The PDK used here is ASAP7 with modified .lib files: the timing, capacitance and power values were changed, while the .lef, .gds and wire RC files are unchanged. All results below are for the modified .lib, and differ from what the original PDK gives.

[config.mk]
export PLATFORM = asap7
export DESIGN_NAME = pu_mac
export DESIGN_NICKNAME = d
export VERILOG_FILES = /design/src/rtl/pu_mac.sv
export SDC_FILE = /design/constraint.sdc
export NUM_CORES = 1
export LEC_CHECK = 0
export BC_NLDM_LIB_FILES = /design/modified/asap7sc7p5t_AO_RVT_FF_nldm_211120.lib /design/modified/asap7sc7p5t_INVBUF_RVT_FF_nldm_220122.lib /design/modified/asap7sc7p5t_OA_RVT_FF_nldm_211120.lib /design/modified/asap7sc7p5t_SIMPLE_RVT_FF_nldm_211120.lib /design/modified/asap7sc7p5t_SEQ_RVT_FF_nldm_220123.lib
export BUFFER_PORTS_ARGS = -buffer_cell BUFx2_ASAP7_75t_R
export CAP_MARGIN = 10
export CORE_MARGIN = 2.5
export CORE_UTILIZATION = 45
export CORNER = BC
export CTS_CLUSTER_SIZE = 40
export DETAILED_ROUTE_END_ITERATION = 10
export HOLD_SLACK_MARGIN = 15.0
export PLACE_DENSITY = 0.69
export SYNTH_ARGS = -nofsm -noshare
export SYNTH_HDL_FRONTEND = slang
export SYNTH_SLANG_ARGS = --single-unit
export TNS_END_PERCENT = 5
[constraint.sdc]
# times in ps, capacitances in fF
create_clock -name clk_i -period 1050 [get_ports clk_i]
set_input_delay 105 -clock clk_i [delete_from_list [all_inputs] [get_ports clk_i]]
set_output_delay 105 -clock clk_i [all_outputs]
set_load 2 [all_outputs]
[src/rtl/pu_mac.sv]
// pu_mac: signed multi-lane multiply-accumulate unit fed by the matrix
// controller, with a registered valid/ready result port for writeback.
module pu_mac #(
    parameter int MAC_NUM = 1,
    parameter int DATA_W  = 8,
    parameter int ACC_W   = 24
) (
    input  logic                      clk_i,
    input  logic                      rst_i,
    input  logic [MAC_NUM*DATA_W-1:0] din1_i,
    input  logic [MAC_NUM*DATA_W-1:0] din2_i,
    input  logic                      pu_en_i,
    input  logic                      pu_valid_i,
    output logic [ACC_W-1:0]          dout_o,
    output logic                      dout_valid_o,
    input  logic                      dout_ready_i,
    output logic                      busy_o,
    output logic                      overrun_o
);

    localparam int PW = 2 * DATA_W;

    typedef enum logic {
        IDLE = 1'b0,
        ACC  = 1'b1
    } state_t;

    state_t state_q, state_d;

    logic [ACC_W-1:0] acc_q, acc_d;
    logic [ACC_W-1:0] dout_q, dout_d;
    logic             dout_valid_q, dout_valid_d;
    logic             overrun_q, overrun_d;

    logic signed [PW-1:0] lane_p [MAC_NUM];
    logic [ACC_W-1:0]     prod;
    logic [ACC_W-1:0]     sum;
    logic                 last_beat;

    // Sum of per-lane signed products, each sign-extended to ACC_W.
    always_comb begin
        prod = '0;
        for (int k = 0; k < MAC_NUM; k++) begin
            lane_p[k] = $signed(din1_i[k*DATA_W +: DATA_W])
                      * $signed(din2_i[k*DATA_W +: DATA_W]);
            prod = prod + {{(ACC_W-PW){lane_p[k][PW-1]}}, lane_p[k]};
        end
    end

    // Running sum including this beat; an IDLE beat starts fresh from P.
    always_comb begin
        last_beat = pu_en_i & pu_valid_i;
        sum       = (state_q == ACC) ? acc_q + prod : prod;
    end

    // State register plus datapath flops; reset discards any partial sum.
    always_ff @(posedge clk_i) begin
        if (rst_i) begin
            state_q      <= IDLE;
            acc_q        <= '0;
            dout_q       <= '0;
            dout_valid_q <= 1'b0;
            overrun_q    <= 1'b0;
        end else begin
            state_q      <= state_d;
            acc_q        <= acc_d;
            dout_q       <= dout_d;
            dout_valid_q <= dout_valid_d;
            overrun_q    <= overrun_d;
        end
    end

    // Next state: an enabled beat enters ACC, a final beat returns to IDLE.
    always_comb begin
        state_d = state_q;
        unique case (state_q)
            IDLE: if (pu_en_i && !pu_valid_i) state_d = ACC;
            ACC:  if (last_beat)              state_d = IDLE;
            default: state_d = IDLE;
        endcase
    end

    // Accumulator and result register with valid/ready and sticky overrun.
    always_comb begin
        acc_d        = acc_q;
        dout_d       = dout_q;
        dout_valid_d = dout_valid_q;
        overrun_d    = overrun_q;
        if (pu_en_i) begin
            acc_d = pu_valid_i ? '0 : sum;
        end
        if (last_beat) begin
            dout_d       = sum;
            dout_valid_d = 1'b1;
            if (dout_valid_q && !dout_ready_i) begin
                overrun_d = 1'b1;
            end
        end else if (dout_valid_q && dout_ready_i) begin
            dout_valid_d = 1'b0;
        end
    end

    // Outputs are driven straight from state and registers.
    always_comb begin
        busy_o       = (state_q == ACC);
        dout_o       = dout_q;
        dout_valid_o = dout_valid_q;
        overrun_o    = overrun_q;
    end

endmodule

[asap7_excerpts/config.mk]
# From asap7/config.mk (excerpt)
# A value set with ?= is a default, which the design's own settings replace.
export DONT_USE_CELLS          = *x1p*_ASAP7* *xp*_ASAP7*
export DONT_USE_CELLS          += SDF* ICG*
export MIN_ROUTING_LAYER       ?= M2
export MIN_CLK_ROUTING_LAYER   ?= M4
export MAX_ROUTING_LAYER       ?= M7
[asap7_excerpts/tech.lef]
# From asap7/lef/asap7_tech_1x_201209.lef (excerpt)
LAYER M2
  TYPE ROUTING ;
  DIRECTION HORIZONTAL ;
  WIDTH 0.018 ;
  PITCH 0.045 0.036 ;
END M2
LAYER M3
  TYPE ROUTING ;
  DIRECTION VERTICAL ;
  PITCH 0.036 ;
  WIDTH 0.018 ;
END M3
LAYER M4
  TYPE ROUTING ;
  DIRECTION HORIZONTAL ;
  PITCH 0.048 ;
  WIDTH 0.024 ;
END M4
LAYER M5
  TYPE ROUTING ;
  DIRECTION VERTICAL ;
  PITCH 0.048 ;
  WIDTH 0.024 ;
END M5
LAYER M6
  TYPE ROUTING ;
  DIRECTION HORIZONTAL ;
  PITCH 0.064 ;
  WIDTH 0.032 ;
END M6
LAYER M7
  TYPE ROUTING ;
  DIRECTION VERTICAL ;
  PITCH 0.064 ;
  WIDTH 0.032 ;
  TYPE ROUTING ;
  DIRECTION VERTICAL ;
END M7
# From asap7/lef/asap7sc7p5t_28_R_1x_220121a.lef (excerpt)
SITE asap7sc7p5t
  CLASS CORE ;
  SIZE 0.054 BY 0.270 ;
END asap7sc7p5t
[asap7_excerpts/setRC.tcl]
# From asap7/setRC.tcl (excerpt)
# Resistance in kohm and capacitance in fF, per um of wire. Final timing uses extracted values instead.
set_layer_rc -layer M2 -resistance 4.62311E-02 -capacitance 1.84542E-01
set_layer_rc -layer M3 -resistance 3.63251E-02 -capacitance 1.53955E-01
set_layer_rc -layer M4 -resistance 2.03083E-02 -capacitance 1.89434E-01
set_layer_rc -layer M5 -resistance 1.93005E-02 -capacitance 1.71593E-01
set_layer_rc -layer M6 -resistance 1.18619E-02 -capacitance 1.76146E-01
set_layer_rc -layer M7 -resistance 1.25311E-02 -capacitance 1.47030E-01
set_wire_rc -signal -resistance 3.23151E-02 -capacitance 1.73323E-01
set_wire_rc -clock -resistance 5.13971E-02 -capacitance 1.44549E-01
[asap7_excerpts/modified/cells.lib]
/* modified .lib: these are not the original PDK's values */
/* An excerpt, not the whole library; the values are the modified ones that the flow read. It holds,
   for a selection of cell families, the type with the most instances after synthesis of the first
   run. Some cells of the worst setup path after layout of the first run are included. Delay tables
   are given for some arcs of that path, cut to the rows and columns near its slews and loads. Where
   several tables fit an arc's edges, the slowest sets its delay; tables that set no delay on this
   path are left out. Further tables are examples, with their first few index points only. Units and
   nominal conditions, the same in each file, are given once. Everything else is left out. */
/* /design/modified/asap7sc7p5t_AO_RVT_FF_nldm_211120.lib (modified) */
library (asap7sc7p5t_AO_RVT_FF_nldm_211120) {
  delay_model : table_lookup;
  capacitive_load_unit (1,ff);
  leakage_power_unit : "1pW";
  time_unit : "1ps";
  voltage_unit : "1V";
  nom_voltage : 0.77;
  lu_table_template (delay_template_7x7_x1) {
    variable_1 : input_net_transition;
    variable_2 : total_output_net_capacitance;
  }
  cell (AO21x1_ASAP7_75t_R) {
    area : 0.08748;
    leakage_power () {
      value : 63.9718;
    }
    pin (Y) {
      direction : output;
      function : "(A1 * A2) + (B)";
      max_capacitance : 46.08;
    }
    pin (A1) {
      direction : input;
      capacitance : 0.613808;
    }
    pin (A2) {
      direction : input;
      capacitance : 0.627831;
    }
    pin (B) {
      direction : input;
      capacitance : 0.628118;
    }
  }
  cell (AO31x2_ASAP7_75t_R) {
    area : 0.23328;
    pin (Y) {
      direction : output;
      function : "(A1 * A2 * A3) + (B)";
      max_capacitance : 92.16;
      timing () {
        related_pin : "A3";
        timing_sense : positive_unate;
        timing_type : combinational;
        cell_fall (delay_template_7x7_x1) {
          index_1 ("10, 20");
          index_2 ("1.44, 2.88");
          values ( \
            "17.952, 20.4282", \
            "20.3982, 22.8859" \
          );
        }
      }
    }
    pin (A1) {
      direction : input;
      capacitance : 1.22424;
    }
    pin (A2) {
      direction : input;
      capacitance : 1.14609;
    }
    pin (A3) {
      direction : input;
      capacitance : 1.13612;
    }
    pin (B) {
      direction : input;
      capacitance : 0.986011;
    }
  }
}
/* /design/modified/asap7sc7p5t_INVBUF_RVT_FF_nldm_220122.lib (modified) */
library (asap7sc7p5t_INVBUF_RVT_FF_nldm_211120) {
  lu_table_template (delay_template_7x7_x1) {
    variable_1 : input_net_transition;
    variable_2 : total_output_net_capacitance;
  }
  cell (BUFx2_ASAP7_75t_R) {
    area : 0.0729;
    leakage_power () {
      value : 60.0152;
    }
    pin (Y) {
      direction : output;
      function : "A";
      max_capacitance : 92.16;
      timing () {
        related_pin : "A";
        timing_sense : positive_unate;
        timing_type : combinational;
        cell_fall (delay_template_7x7_x1) {
          index_1 ("5, 10, 20");
          index_2 ("1.44, 2.88, 5.76");
          values ( \
            "16.6099, 19.3508, 24.082", \
            "18.6409, 21.3839, 26.0788", \
            "22.5167, 25.2705, 29.9687" \
          );
        }
      }
    }
    pin (A) {
      direction : input;
      capacitance : 0.715532;
    }
  }
  cell (INVx1_ASAP7_75t_R) {
    area : 0.04374;
    leakage_power () {
      value : 22.5052;
    }
    pin (Y) {
      direction : output;
      function : "!A";
      max_capacitance : 46.08;
      timing () {
        related_pin : "A";
        timing_sense : negative_unate;
        timing_type : combinational;
        cell_fall (delay_template_7x7_x1) {
          index_1 ("40, 80");
          index_2 ("1.44, 2.88, 5.76");
          values ( \
            "24.3412, 34.9583, 50.9573", \
            "30.9017, 44.9193, 66.6223" \
          );
        }
      }
    }
    pin (A) {
      direction : input;
      capacitance : 0.813622;
    }
  }
}
/* /design/modified/asap7sc7p5t_OA_RVT_FF_nldm_211120.lib (modified) */
library (asap7sc7p5t_OA_RVT_FF_nldm_211120) {
  lu_table_template (delay_template_7x7_x1) {
    variable_1 : input_net_transition;
    variable_2 : total_output_net_capacitance;
  }
  cell (OA211x2_ASAP7_75t_R) {
    area : 0.11664;
    pin (Y) {
      direction : output;
      function : "(A1 * B * C) + (A2 * B * C)";
      max_capacitance : 92.16;
      timing () {
        related_pin : "B";
        timing_sense : positive_unate;
        timing_type : combinational;
        when : "(A1 * A2 * C)";
        cell_fall (delay_template_7x7_x1) {
          index_1 ("5, 10, 20, 40, 80, 160");
          index_2 ("1.44, 2.88, 5.76");
          values ( \
            "32.475, 36.1312, 41.9391", \
            "34.4862, 38.1382, 43.9594", \
            "38.4584, 42.1156, 47.9391", \
            "47.2977, 50.9139, 56.7304", \
            "61.8275, 65.7229, 71.8238", \
            "82.9048, 87.2438, 93.862" \
          );
        }
      }
    }
    pin (A1) {
      direction : input;
      capacitance : 0.454579;
    }
    pin (A2) {
      direction : input;
      capacitance : 0.479152;
    }
    pin (B) {
      direction : input;
      capacitance : 0.367094;
    }
    pin (C) {
      direction : input;
      capacitance : 0.375699;
    }
  }
  cell (OAI22x1_ASAP7_75t_R) {
    area : 0.1458;
    leakage_power () {
      value : 108.07;
    }
    pin (Y) {
      direction : output;
      function : "(!A1 * !A2) + (!B1 * !B2)";
      max_capacitance : 46.08;
    }
    pin (A1) {
      direction : input;
      capacitance : 1.00602;
    }
    pin (A2) {
      direction : input;
      capacitance : 1.12156;
    }
    pin (B1) {
      direction : input;
      capacitance : 0.927688;
    }
    pin (B2) {
      direction : input;
      capacitance : 1.04938;
    }
  }
}
/* /design/modified/asap7sc7p5t_SIMPLE_RVT_FF_nldm_211120.lib (modified) */
library (asap7sc7p5t_SIMPLE_RVT_FF_nldm_250407) {
  lu_table_template (delay_template_7x7) {
    variable_1 : input_net_transition;
    variable_2 : total_output_net_capacitance;
  }
  power_lut_template (power_template_7x7) {
    variable_1 : input_transition_time;
    variable_2 : total_output_net_capacitance;
  }
  cell (AND2x2_ASAP7_75t_R) {
    area : 0.08748;
    cell_leakage_power : 94.1312;
    leakage_power () {
      value : 94.1312;
    }
    pin (Y) {
      direction : output;
      function : "(A * B)";
      max_capacitance : 92.16;
      internal_power () {
        related_pin : "B";
        rise_power (power_template_7x7) {
          index_1 ("5, 10");
          index_2 ("1.44, 2.88, 5.76");
          values ( \
            "0.594798, 0.614661, 0.633779", \
            "0.585804, 0.603166, 0.624218" \
          );
        }
      }
    }
    pin (A) {
      direction : input;
      capacitance : 0.520285;
    }
    pin (B) {
      direction : input;
      capacitance : 0.53085;
    }
  }
  cell (AND2x4_ASAP7_75t_R) {
    area : 0.1458;
    pin (Y) {
      direction : output;
      function : "(A * B)";
      max_capacitance : 184.32;
      timing () {
        related_pin : "B";
        timing_sense : positive_unate;
        timing_type : combinational;
        cell_fall (delay_template_7x7) {
          index_1 ("5, 10, 20");
          index_2 ("2.88, 5.76, 11.52");
          values ( \
            "18.2372, 21.2576, 26.4228", \
            "20.4804, 23.4958, 28.6695", \
            "24.732, 27.747, 32.9442" \
          );
        }
      }
    }
    pin (A) {
      direction : input;
      capacitance : 1.03803;
    }
    pin (B) {
      direction : input;
      capacitance : 1.00032;
    }
  }
  cell (FAx1_ASAP7_75t_R) {
    area : 0.20412;
    cell_leakage_power : 103.255;
    leakage_power () {
      value : 103.255;
    }
    pin (CON) {
      direction : output;
      function : "(!A * !B) + (!A * !CI) + (!B * !CI)";
      max_capacitance : 46.08;
      timing () {
        related_pin : "A";
        timing_sense : negative_unate;
        timing_type : combinational;
        when : "(B * !CI)";
        cell_rise (delay_template_7x7) {
          index_1 ("20, 40, 80");
          index_2 ("1.44, 2.88, 5.76");
          values ( \
            "34.4556, 46.4089, 70.1384", \
            "41.3293, 54.0147, 77.8249", \
            "51.3235, 66.2287, 92.5281" \
          );
        }
      }
      internal_power () {
        related_pin : "CI";
        rise_power (power_template_7x7) {
          index_1 ("5, 10");
          index_2 ("0.72, 1.44");
          values ( \
            "0.501778, 0.505234", \
            "0.494394, 0.499813" \
          );
        }
      }
    }
    pin (SN) {
      direction : output;
      function : "(A * B * !CI) + (A * !B * CI) + (!A * B * CI) + (!A * !B * !CI)";
      max_capacitance : 46.08;
    }
    pin (A) {
      direction : input;
      capacitance : 2.28847;
    }
    pin (B) {
      direction : input;
      capacitance : 2.51102;
    }
    pin (CI) {
      direction : input;
      capacitance : 1.84944;
    }
  }
  cell (NAND2x1_ASAP7_75t_R) {
    area : 0.08748;
    cell_leakage_power : 68.6414;
    leakage_power () {
      value : 68.6414;
    }
    pin (Y) {
      direction : output;
      function : "(!A) + (!B)";
      max_capacitance : 46.08;
      timing () {
        related_pin : "A";
        timing_sense : negative_unate;
        timing_type : combinational;
        cell_rise (delay_template_7x7) {
          index_1 ("5, 10");
          index_2 ("0.72, 1.44, 2.88");
          values ( \
            "9.30593, 11.7086, 16.3792", \
            "11.2728, 13.6898, 18.3922" \
          );
        }
      }
    }
    pin (A) {
      direction : input;
      capacitance : 1.25162;
    }
    pin (B) {
      direction : input;
      capacitance : 1.25344;
    }
  }
  cell (NOR2x1_ASAP7_75t_R) {
    area : 0.08748;
    cell_leakage_power : 42.6618;
    leakage_power () {
      value : 42.6618;
    }
    pin (Y) {
      direction : output;
      function : "(!A * !B)";
      max_capacitance : 46.08;
      timing () {
        related_pin : "A";
        timing_sense : negative_unate;
        timing_type : combinational;
        cell_rise (delay_template_7x7) {
          index_1 ("5, 10");
          index_2 ("0.72, 1.44");
          values ( \
            "9.81613, 12.5491", \
            "11.5793, 14.3995" \
          );
        }
      }
    }
    pin (A) {
      direction : input;
      capacitance : 1.20928;
    }
    pin (B) {
      direction : input;
      capacitance : 1.22565;
    }
  }
  cell (OR3x1_ASAP7_75t_R) {
    area : 0.08748;
    cell_leakage_power : 65.526;
    leakage_power () {
      value : 65.526;
    }
    pin (Y) {
      direction : output;
      function : "(A) + (B) + (C)";
      max_capacitance : 46.08;
      timing () {
        related_pin : "A";
        timing_sense : positive_unate;
        timing_type : combinational;
        cell_fall (delay_template_7x7) {
          index_1 ("5, 10");
          index_2 ("1.44, 2.88");
          values ( \
            "22.2086, 26.8019", \
            "23.5282, 28.1286" \
          );
        }
      }
    }
    pin (A) {
      direction : input;
      capacitance : 0.594862;
    }
    pin (B) {
      direction : input;
      capacitance : 0.558;
    }
    pin (C) {
      direction : input;
      capacitance : 0.588104;
    }
  }
  cell (XNOR2x2_ASAP7_75t_R) {
    area : 0.16038;
    cell_leakage_power : 142.016;
    leakage_power () {
      value : 142.016;
    }
    pin (Y) {
      direction : output;
      function : "(A * B) + (!A * !B)";
      max_capacitance : 92.16;
    }
    pin (A) {
      direction : input;
      capacitance : 0.887437;
    }
    pin (B) {
      direction : input;
      capacitance : 0.831759;
    }
  }
  cell (XOR2x2_ASAP7_75t_R) {
    area : 0.16038;
    pin (Y) {
      direction : output;
      function : "(A * !B) + (!A * B)";
      max_capacitance : 92.16;
      timing () {
        related_pin : "B";
        timing_sense : non_unate;
        timing_type : combinational;
        cell_rise (delay_template_7x7) {
          index_1 ("10, 20");
          index_2 ("1.44, 2.88");
          values ( \
            "30.2166, 33.3412", \
            "33.7392, 36.8611" \
          );
        }
      }
    }
    pin (A) {
      direction : input;
      capacitance : 0.816577;
    }
    pin (B) {
      direction : input;
      capacitance : 0.887027;
    }
  }
}
/* /design/modified/asap7sc7p5t_SEQ_RVT_FF_nldm_220123.lib (modified) */
library (asap7sc7p5t_SEQ_RVT_FF_nldm_220123) {
  lu_table_template (delay_template_7x7) {
    variable_1 : input_net_transition;
    variable_2 : total_output_net_capacitance;
  }
  power_lut_template (passive_power_template_7x1) {
    variable_1 : input_transition_time;
  }
  cell (DFFHQNx1_ASAP7_75t_R) {
    area : 0.2916;
    leakage_power () {
      value : 84.3909;
    }
    pin (QN) {
      direction : output;
      function : "IQN";
      max_capacitance : 46.08;
      timing () {
        related_pin : "CLK";
        timing_sense : non_unate;
        timing_type : rising_edge;
        cell_rise (delay_template_7x7) {
          index_1 ("5, 10");
          index_2 ("0.72, 1.44");
          values ( \
            "66.8347, 73.4307", \
            "69.949, 76.4662" \
          );
        }
      }
    }
    pin (CLK) {
      direction : input;
      capacitance : 0.610752;
      internal_power () {
        when : "(!D * !QN)";
        fall_power (passive_power_template_7x1) {
          index_1 ("5, 10, 20");
          values ( \
            "0.605849, 0.600958, 0.596606" \
          );
        }
      }
    }
    pin (D) {
      direction : input;
      capacitance : 0.726979;
    }
    ff (IQN,IQNN) {
      clocked_on : "CLK";
      next_state : "!D";
    }
  }
}
The following results are with the modified .lib, not the original.
* Cells and area after synthesis of the first run, for the excerpt's cell types *
instances and area
  cell type         count  area (um2)
  INVx1             117    5.118
  AND2x2            89     7.786
  DFFHQNx1          51     14.872
  FAx1              50     10.206
  XNOR2x2           48     7.698
  NAND2x1           46     4.024
  AO21x1            42     3.674
  OAI22x1           38     5.540
  BUFx2             37     2.697
  OR3x1             32     2.799
  NOR2x1            18     1.575
  XOR2x2            16     2.566
  OA211x2           11     1.283
  AO31x2            3      0.700
  AND2x4            2      0.292
  other types (35)  227    27.658
  all cells         827    98.488

* Worst setup path after layout of the first run, arc by arc *
Loads are pin plus wire capacitance. Wire resistance can move a delay away from a plain table lookup.

launch
  path kind = input port to flip-flop
  input arrival = 105.0 ps

arc by arc
  cell type       timing arc  edge in and out  wire delay to the input (ps)  input slew (ps)  load capacitance (fF)  arc delay (ps)
  BUFx2           A to Y      fall to fall     0.1                           0.2              3.10                   17.6
  AND2x4          B to Y      fall to fall     0.6                           14.2             2.64                   21.9
  FAx1            B to CON    fall to rise     0.2                           9.3              0.89                   27.1
  INVx1           A to Y      rise to fall     0.1                           41.5             1.95                   28.3
  FAx1            CI to CON   fall to rise     0.1                           36.3             0.95                   37.5
  FAx1            CON to SN   rise to fall     0.0                           52.2             0.93                   25.6
  BUFx3           A to Y      fall to fall     0.1                           41.5             2.37                   28.2
  XOR2x2          B to Y      fall to rise     0.2                           10.8             2.32                   32.4
  FAx1            A to CON    rise to fall     0.1                           13.9             3.62                   39.8
  FAx1            CON to SN   fall to rise     0.0                           74.6             1.56                   43.8
  INVx1           A to Y      rise to fall     0.2                           67.3             3.07                   43.0
  FAx1            A to CON    fall to rise     0.2                           55.8             3.65                   65.4
  [5 not listed]  --          --               --                            --               --                     --
  INVx1           A to Y      rise to fall     0.1                           72.0             1.79                   32.7
  OA211x2         B to Y      fall to fall     0.2                           43.8             0.74                   46.9
  AO21x1          B to Y      fall to fall     0.1                           12.1             0.65                   18.1
  OR3x1           A to Y      fall to fall     0.0                           7.8              1.94                   24.4
  AO31x2          A3 to Y     fall to fall     0.2                           16.2             2.66                   21.4
  AO21x2          A2 to Y     fall to fall     0.3                           11.2             3.01                   23.2
  AO211x2         C to Y      fall to fall     0.4                           13.7             1.53                   20.6
  OA211x2         C to Y      fall to fall     0.1                           9.0              2.56                   38.8
  OA211x2         A1 to Y     fall to fall     0.3                           18.0             0.43                   29.4
  OA211x2         B to Y      fall to fall     0.0                           11.0             0.52                   32.5
  OA211x2         A2 to Y     fall to fall     0.0                           11.2             2.26                   32.3
  OAI22x1         B2 to Y     fall to rise     0.2                           20.4             0.77                   17.3

end of the path
  arrival time = 1037.3 ps
  data required time = 1090.2 ps
  slack = 52.9 ps

The following results are with the modified .lib, not the original.
==> impl_metrics.toml, run 1 <==
[run_status]
status = "finished clean"

[pwr]
p_seq_share_pct = 11.0
p_leak_uw = 0.0590
power_density_nw_per_um2 = 9290
pwr-share-clk_pct = 4.5
p_sw_share_pct = 45.6
pwr-share-comb_pct = 84.5
power.switching_uw = 447
irDropWorstVdd_mv = 2.84
internal_power_uw = 534

[clock_tree]
cts-buffers-inserted = 5
clk_path_buf_depth = 2
htree_levels = 2
root_buffer = "BUFx4"
clkSinkCount = 51
cts_tree = "done"
clk_transition_reported_paths_ps = 31
postCtsResizedCells = 0
cts_hold_buf = 0
clk_latency_ps = 62

[finish]
multiInputGateArea_sq_um = 74.8
fin_area_sq_um = 106
fin_nets = 941
num_antenna_cells = 0
drive_above_1_share_pct = 40.6
fin_cells = 979
seq_area_sq_um = 14.9
area_growth_syn_to_layout_pct = 7.25
fillers = 1132

[logic_synthesis]
synth_comb_area_leader = "compound AO/OA/AOI/OAI gates"
synthXorXnorAreaFrac_pct = 10.6
postSynthCellCount = 827
netlist_top_cells_count = "INVx1 (117), AND2x2 (89), DFFHQNx1 (51)"
yosys_warnings = 1
synthAdderAreaFrac_pct = 12.8
synth_top_area_share_pct = 15.1
yosys.area_share.simple_pct = 26.0
ys.flop_type = "DFFHQNx1"
syn-mean-instance-area_sq_um = 0.119
ys_types = 50
yosysMostFrequentCell = "INVx1"
synth_compound_area_share_pct = 26.4
syn_area_sq_um = 98.5
async_flop_share_pct = 0
yosysTopAreaCell = "DFFHQNx1"
ys_ff_latch = 51
synthTopCellsByArea = "DFFHQNx1 (15%), FAx1 (10%), AND2x2 (7.9%)"
synth_nets = 898
seq_area_frac_synth_pct = 15.1

[die]
start_util_pct = 45.8
core.rowCount = 54
core_area_sq_um = 215
die-height_um = 19.8
dieWidth_um = 19.8
die_area_sq_um = 392
ios = 48

[setup_path]
worst-path-stages = 26
crit_top_cell = "FAx1"
arrival_ps = 1037
max_stage_delay_ps = 97
rr_endpoint = "dout_o[21]$_SDFFE_PP0P_"
path_class = "input pin to flip-flop"
r2r_start = "acc_q[0]$_SDFFE_PP0P_"
cp-endpoint = "dout_o[21]$_SDFFE_PP0P_"
start_kind = "input pin"
crit_start = "din2_i[3]"
ff2ff_path_depth = 22
required_ps = 1090
critPathMaxFanout = 5
critPathBufInv = 7
endpoint_kind = "flip-flop"
cpLargestDelayFamily = "adder cells"
rrSetupSlack_ps = 212
cpMaxStageDelayCell = "FAx1"

[drt]
final_antenna_net_count = 0
dr.pass1.iters = 4
wl_mm = 1.81
wl_per_cell_um = 1.84
remaining_drc_errors = 0
viasPerCell = 7.08
vias = 6927
first_iter_violations = 189

[sta]
period_needed_ps = 997
setup_tns_ps = 0
setup_viol = 0
final-max-slew-violation-count = 0
clock_skew_ps = 5.48
tightestPinTransition_ps = 255
hold_viol_final = 0
rsz0062_at_grt = "no"
fin_crit_sh_pct = 95.0
relSlewSlack_pct = 20.3
fmaxAchievable_mhz = 1000

[place]
placed_area_sq_um = 104
gp_congestion = 0.547
portBuffers = 47
hpwl_mm = 1.47
dp_cells = 969

[min_path]
min_path_type = "input pin to flip-flop"

[global_routing]
grt_pass1_wl_mm = 3.05
grtUsageTotal_pct = 5.65
grt_pass1_vias = 6416
overflow = 0
grt_start_max_net_pins = 32

[run]
maxCapViolations = 0
registers in the layout (all words and copies together), names as in the netlist:
signal / cells
overrun_o: 1
acc_q: 24
dout_o: 24
busy_o: 1
dout_valid_o: 1
how the worst min path moves through the flow:
stage | start | end | cells past startpoint
floorplan | dout_o[19]$_SDFFE_PP0P_ | dout_o[19]$_SDFFE_PP0P_ | 1
global placement | dout_o[19]$_SDFFE_PP0P_ | dout_o[19]$_SDFFE_PP0P_ | 1
detailed placement | dout_o[14]$_SDFFE_PP0P_ | dout_o[14]$_SDFFE_PP0P_ | 1
CTS | rst_i | overrun_o$_SDFFE_PP0P_ | 2
global route | dout_ready_i | dout_valid_o$_SDFFE_PP0P_ | 3
finish | rst_i | overrun_o$_SDFFE_PP0P_ | 2
power by group through the flow:
stage | registers [uW] | clock network (uW) | logic (uW)
CTS | 108 | 44.0 | 832
detailed placement | 111 | 0 | 831
finish | 108 | 43.7 | 829
global route | 110 | 45.9 | 870
global placement | 111 | 0 | 826
floorplan | 104 | 0 | 763
placed cells by master (no fill, tap or decap), types with 4 or more instances in the layout:
cell and n:
INVx1 116, NOR2x1 18, OA21x2 29, AO21x1 42, OAI21x1 20, AOI21x1 14, BUFx4 5, OA22x2 8
XNOR2x2 48, NAND2x1 46, AND4x1 16, AND2x4 5, NOR3x1 5, OAI22x1 38, OA211x2 11, BUFx2 47
XOR2x2 16, FAx1 50, AO211x2 6, OA31x2 4, NAND3x1 7, OR4x1 5, MAJx2 18, DFFHQNx1 51
OR2x2 17, OR3x1 32, AOI211x1 6, AND3x1 26, BUFx3 34, AO221x1 11, AND2x2 86
through the flow:
step | utilization (%) | hold WS (ps) | worst slack [ps] | total power, uW
after floorplan | - | 64.2 | -17.2 | 867
after global placement | 48.6 | 65.7 | -55.4 | 937
after detailed placement | 48.6 | 67.4 | -71.6 | 942
after CTS | 49.1 | 49.3 | 14.0 | 984
after global routing | 49.1 | 50.2 | 2.10 | 1030
final | 49.1 | 50.7 | 52.9 | 981
metal layers:
layer	GRT usage, %	routed length, um
M2	13.8	776
M3	11.6	898
M4	0.987	110
M5	0.798	21
M6	0	0
M7	0	0
area by class of cell:
| class | instances | share of cell area [%] |
|---|---|---|
| Sequential cell | 51 | 14.1 |
| Tap cell | 108 | 2.98 |
| Multi-Input combinational cell | 611 | 70.8 |
| Timing Repair Buffer | 81 | 6.06 |
| Clock buffer | 5 | 0.483 |
| Inverter | 120 | 5.07 |
| Clock inverter | 3 | 0.525 |
repair_timing:
item,CTS,global route
setup buffers,1,1
endpoints found under the hold margin,0,0
endpoints found under the setup margin,3,9
pin swaps,1,0
cell families after synthesis:
| group | Yosys count |
|---|---|
| simple gates | 273 |
| compound gates | 205 |
| buf+inv | 165 |
| fa+ha+maj | 68 |
| xor+xnor | 65 |
| flops | 51 |
(Power assumes the default switching activity.)
==> run 2, diff against run 1 <==
--- a/config.mk
+++ b/config.mk
@@ -5,6 +5,7 @@
 export SDC_FILE = /design/constraint.sdc
 export NUM_CORES = 1
 export LEC_CHECK = 0
+export ABC_AREA = 1
 export BC_NLDM_LIB_FILES = /design/modified/asap7sc7p5t_AO_RVT_FF_nldm_211120.lib /design/modified/asap7sc7p5t_INVBUF_RVT_FF_nldm_220122.lib /design/modified/asap7sc7p5t_OA_RVT_FF_nldm_211120.lib /design/modified/asap7sc7p5t_SIMPLE_RVT_FF_nldm_211120.lib /design/modified/asap7sc7p5t_SEQ_RVT_FF_nldm_220123.lib
 export BUFFER_PORTS_ARGS = -buffer_cell BUFx2_ASAP7_75t_R
 export CAP_MARGIN = 10
@@ -14,7 +15,7 @@
 export CTS_CLUSTER_SIZE = 40
 export DETAILED_ROUTE_END_ITERATION = 10
 export HOLD_SLACK_MARGIN = 15.0
-export PLACE_DENSITY = 0.69
+export PLACE_DENSITY = 0.7
 export SYNTH_ARGS = -nofsm -noshare
 export SYNTH_HDL_FRONTEND = slang
 export SYNTH_SLANG_ARGS = --single-unit
The following results are with the modified .lib, not the original.
==> impl_metrics.toml, run 2 <==
[sta]
setup_viol = 0
final-max-slew-violation-count = 0
clock_skew_ps = 4.84
setup_tns_ps = 0
rsz0062_at_grt = "no"
fmaxAchievable_mhz = 1030
hold_viol_final = 0
period_needed_ps = 970
tightestPinTransition_ps = 240
fin_crit_sh_pct = 92.4
relSlewSlack_pct = 24.9
setup_ws_ps = 79.5

[drt]
viasPerCell = 6.20
remaining_drc_errors = 0
dr.pass1.iters = 4
first_iter_violations = 105
wl_m2_um = 652
wl_mm = 1.48
vias = 5677
m3_length_um = 708
wl_m4_um = 97
wl_per_cell_um = 1.62
final_antenna_net_count = 0

[finish]
fin_nets = 885
fillers = 1049
area_growth_syn_to_layout_pct = 6.14
mostFrequentLayoutCell = "INVx1"
num_antenna_cells = 0
drive_above_1_share_pct = 29.7
layout_common_cells = "INVx1 (155), AND2x2 (85), NOR2x1 (66)"

[die]
start_util_pct = 46.7
core_area_sq_um = 187
core.rowCount = 50
dieWidth_um = 18.9
die_area_sq_um = 359
die-height_um = 18.9
ios = 48

[logic_synthesis]
synth_top_area_share_pct = 17.0
syn_area_sq_um = 87.6
synthTopCellsByArea = "DFFHQNx1 (17%), FAx1 (12%), XOR2x2 (9.9%)"
seq_area_frac_synth_pct = 17.0
ys_ff_latch = 51
ys.flop_type = "DFFHQNx1"
synth_nets = 854
yosys_warnings = 1
ys_types = 32
postSynthCellCount = 783
netlist_top_cells_count = "INVx1 (155), AND2x2 (85), NOR2x1 (66)"
yosysTopAreaCell = "DFFHQNx1"
yosysMostFrequentCell = "INVx1"
syn-mean-instance-area_sq_um = 0.112
async_flop_share_pct = 0

[clock_tree]
postCtsSetupRepairBufs = 0
clk_transition_reported_paths_ps = 29
cts_tree = "done"
root_buffer = "BUFx4"
cts_hold_buf = 0
htree_levels = 2
clkSinkCount = 51
clk_latency_ps = 60
cts-buffers-inserted = 5
postCtsResizedCells = 0
clk_path_buf_depth = 2

[run]
maxCapViolations = 0

[global_routing]
grtUsageTotal_pct = 5.14
grt_start_max_net_pins = 26
overflow = 0
grt_pass1_wl_mm = 2.54
grt_pass1_vias = 5393

[pwr]
irDropWorstVdd_mv = 2.24
power_density_nw_per_um2 = 8820
p_leak_uw = 0.0513

[setup_path]
path_class = "input pin to flip-flop"
critPathMaxFanout = 5
critPathBufInv = 7
max_stage_delay_ps = 109
rrSetupSlack_ps = 305
arrival_ps = 1006
cpMaxStageDelayCell = "FAx1"
endpoint_kind = "flip-flop"
start_kind = "input pin"
required_ps = 1086
cpLargestDelayFamily = "adder cells"

[place]
dp_slack_ps = 2.85
gp_congestion = 0.547
portBuffers = 47
hpwl_mm = 1.24

[run_status]
status = "finished clean"

[min_path]
min_path_type = "input pin to flip-flop"
==> run 2: cell types whose count changed in the layout (fill, tap and decap cells not counted), sizes merged, moves of 21 or more <==
cell	before	now
AO22	3	32
OAI22	38	1
XNOR2	48	7
BUF	86	58
XOR2	17	54
NOR2	18	67
OAI21	20	41
OR3	34	3
AOI21	14	47
INV	122	163
==> run 2: cells by family after synthesis <==
| logic type | synth area share (%) |
|---|---|
| xor+xnor | 11.2 |
| simple gates | 24.8 |
| buf+inv | 10.9 |
| compound gates | 23.9 |
| flops | 17.0 |
| fa+ha+maj | 12.3 |
==> run 2: worst reg2reg max path: cells and delay by family (launching register included) <==
family | cells | stage delay (ps)
buf+inv | 3 | 99
fa+ha+maj | 6 | 266
flops | 1 | 91
simple gates | 6 | 109
compound gates | 7 | 124
xor+xnor | 1 | 33
==> run 2: final timing paths <==
kind                                 from                      end  depth (start not counted)
setup / recovery                din2_i[7]   acc_q[17]$_SDFFE_PP0P_                         30
hold / removal                      rst_i   acc_q[20]$_SDFFE_PP0P_                          2
setup reg to reg    acc_q[0]$_SDFFE_PP0P_   acc_q[17]$_SDFFE_PP0P_                         23
hold reg to reg   dout_o[23]$_SDFFE_PP0P_  dout_o[23]$_SDFFE_PP0P_                          1
==> run 2: routing by layer <==
metal  GRT usage, %  up-vias  part of all wire, %
M4             1.08       24                  6.6
M7                0        -                    0
M5            0.882        0                  1.5
M3             10.1      184                   48
M6                0        0                    0
M2             12.8     3103                   44
M1                -     2366                    -
==> run 2: layout make-up <==
class                           count  area, sq um  area share (%)
Inverter                          161         7.25            7.80
Tap cell                          100         2.92            3.14
Sequential cell                    51         14.9            16.0
Clock inverter                      2        0.190           0.204
Timing Repair Buffer               52         3.86            4.16
Multi-Input combinational cell    543         63.2            68.0
Clock buffer                        6        0.685           0.737
==> run 2: through the flow <==
stage               hold slack, ps  util, %  std cells  cell area [sq um]  power, uW
finish                        58.7     49.6        915               92.9        820
global route                  56.9     49.6        915               92.9        860
global placement              68.1     49.1        907               92.1        780
detailed placement            68.4     49.1        907               92.1        784
floorplan                     64.3        -        783               87.6        732
CTS                           57.6     49.6        915               92.9        825
==> run 2: power by group <==
group          switching [uW]  internal, uW  total (uW)
Clock                    29.1          13.0        42.2
Combinational             367           318         685
Sequential               9.33          83.2        92.5
==> run 3, diff against run 2 <==
--- a/config.mk
+++ b/config.mk
@@ -12,10 +12,10 @@
 export CORE_MARGIN = 2.5
 export CORE_UTILIZATION = 45
 export CORNER = BC
-export CTS_CLUSTER_SIZE = 40
+export CTS_CLUSTER_SIZE = 24
 export DETAILED_ROUTE_END_ITERATION = 10
 export HOLD_SLACK_MARGIN = 15.0
-export PLACE_DENSITY = 0.7
+export PLACE_DENSITY = 0.67
 export SYNTH_ARGS = -nofsm -noshare
 export SYNTH_HDL_FRONTEND = slang
 export SYNTH_SLANG_ARGS = --single-unit
==> constraint.sdc (replaced) <==
# times in ps, capacitances in fF
create_clock -name clk_i -period 1160 [get_ports clk_i]
set_input_delay 116 -clock clk_i [delete_from_list [all_inputs] [get_ports clk_i]]
set_output_delay 116 -clock clk_i [all_outputs]
set_load 2 [all_outputs]
The following results are with the modified .lib, not the original.
==> impl_metrics.toml, run 3 (same netlist as run 2, synthesis figures left out) <==
[place]
portBuffers = 47
hpwl_mm = 1.25
gp_congestion = 0.540

[clock_tree]
htree_levels = 2
clkSinkCount = 51
postCtsSetupRepairBufs = 0
cts_tree = "done"
root_buffer = "BUFx4"
clk_latency_ps = 60
cts-buffers-inserted = 5
clk_transition_reported_paths_ps = 30
clk_path_buf_depth = 2
postCtsResizedCells = 0
cts_hold_buf = 0

[drt]
final_antenna_net_count = 0
vias = 5703
viasPerCell = 6.25
first_iter_violations = 99
wl_m4_um = 87
remaining_drc_errors = 0
wl_m2_um = 667
wl_per_cell_um = 1.64
dr.pass1.iters = 4
wl_mm = 1.50
m3_length_um = 717

[setup_path]
arrival_ps = 1083
cpMaxStageDelayCell = "FAx1"
critPathBufInv = 5
crit_top_cell = "FAx1"
max_stage_delay_ps = 167
start_kind = "input pin"
cpLargestDelayFamily = "adder cells"
critPathMaxFanout = 11
required_ps = 1196
rrSetupSlack_ps = 397
r2r_start = "acc_q[0]$_SDFFE_PP0P_"
endpoint_kind = "flip-flop"
path_class = "input pin to flip-flop"
crit_start = "din2_i[4]"

[sta]
setup_viol = 0
clock_skew_ps = 5.06
rsz0062_at_grt = "no"
relSlewSlack_pct = 25.1
setup_tns_ps = 0
period_needed_ps = 1047
fmaxAchievable_mhz = 955
final-max-slew-violation-count = 0
fin_crit_sh_pct = 90.3
tightestPinTransition_ps = 240
hold_viol_final = 0

[die]
core_area_sq_um = 187
die_area_sq_um = 359
ios = 48
start_util_pct = 46.7
core.rowCount = 50
dieWidth_um = 18.9
die-height_um = 18.9

[pwr]
p_leak_uw = 0.0510
power_density_nw_per_um2 = 7970
irDropWorstVdd_mv = 1.97
power.total_uw = 738

[finish]
num_antenna_cells = 0
area_growth_syn_to_layout_pct = 5.68
fin_nets = 882
mostFrequentLayoutCell = "INVx1"
layout_common_cells = "INVx1 (155), AND2x2 (85), NOR2x1 (66)"
drive_above_1_share_pct = 29.4

[global_routing]
grt_pass1_wl_mm = 2.52
grt_start_max_net_pins = 26
grt_pass1_vias = 5386
grtUsageTotal_pct = 5.11
overflow = 0

[run_status]
status = "finished clean"

[run]
maxCapViolations = 0

[min_path]
min_path_type = "input pin to flip-flop"
hold_start = "rst_i"
-- run 3: changes by cell type in the layout (fill, tap and decap cells not counted), sizes merged --
cell | previous run | this run
BUF | 58 | 55
-- run 3: worst reg2reg max path: cells and delay by family, from the launching register on --
family,cells,stage delay (ps)
and+or+nand+nor,6,110
adders and majority gates,6,274
buffers and inverters,3,108
AOI/OAI and AO/OA,7,125
xor gates and xnor gates,1,33
DFF,1,90
-- run 3: cell type report --
class,instances,area (sq um)
Clock inverter,2,0.146
Clock buffer,6,0.583
Inverter,161,7.25
Timing Repair Buffer,49,3.60
Multi-Input combinational cell,543,63.2
Tap cell,100,2.92
Sequential cell,51,14.9
Fill cell,1035,94.8
-- run 3: path summary, 6_finish.rpt --
path / to / cells past startpoint
setup / recovery: acc_q[17]$_SDFFE_PP0P_ / 26
hold / removal: acc_q[19]$_SDFFE_PP0P_ / 2
setup reg to reg: acc_q[17]$_SDFFE_PP0P_ / 23
hold reg to reg: dout_o[23]$_SDFFE_PP0P_ / 1
-- run 3: metal layers --
metal | vias up | part of all wire [%] | track usage [%]
M7 | - | 0 | 0
M6 | 0 | 0 | 0
M5 | 0 | 1.5 | 0.959
M4 | 26 | 5.8 | 0.956
M3 | 200 | 48 | 10.2
M2 | 3117 | 45 | 12.5
M1 | 2360 | - | -
-- run 3: stage by stage --
stage                     utilization (%)  area [sq um]  hold WS, ps  worst slack [ps]  instances
after floorplan                         -          87.6         64.3               113        783
after global placement               49.0          91.8         69.3              50.2        904
after detailed placement             49.0          91.8         70.5              38.3        904
after CTS                            49.4          92.5         69.6               111        912
after global routing                 49.4          92.5         68.1              71.0        912
final                                49.4          92.5         70.0               113        912
-- run 3: power breakdown --
group          switching, uW  internal (uW)  total [uW]  leakage (uW)
logic                    332            287         619        0.0460
registers               8.41           75.3        83.7       0.00467
clock network           25.8           9.44        35.2      0.000360
total                    366            372         738        0.0510
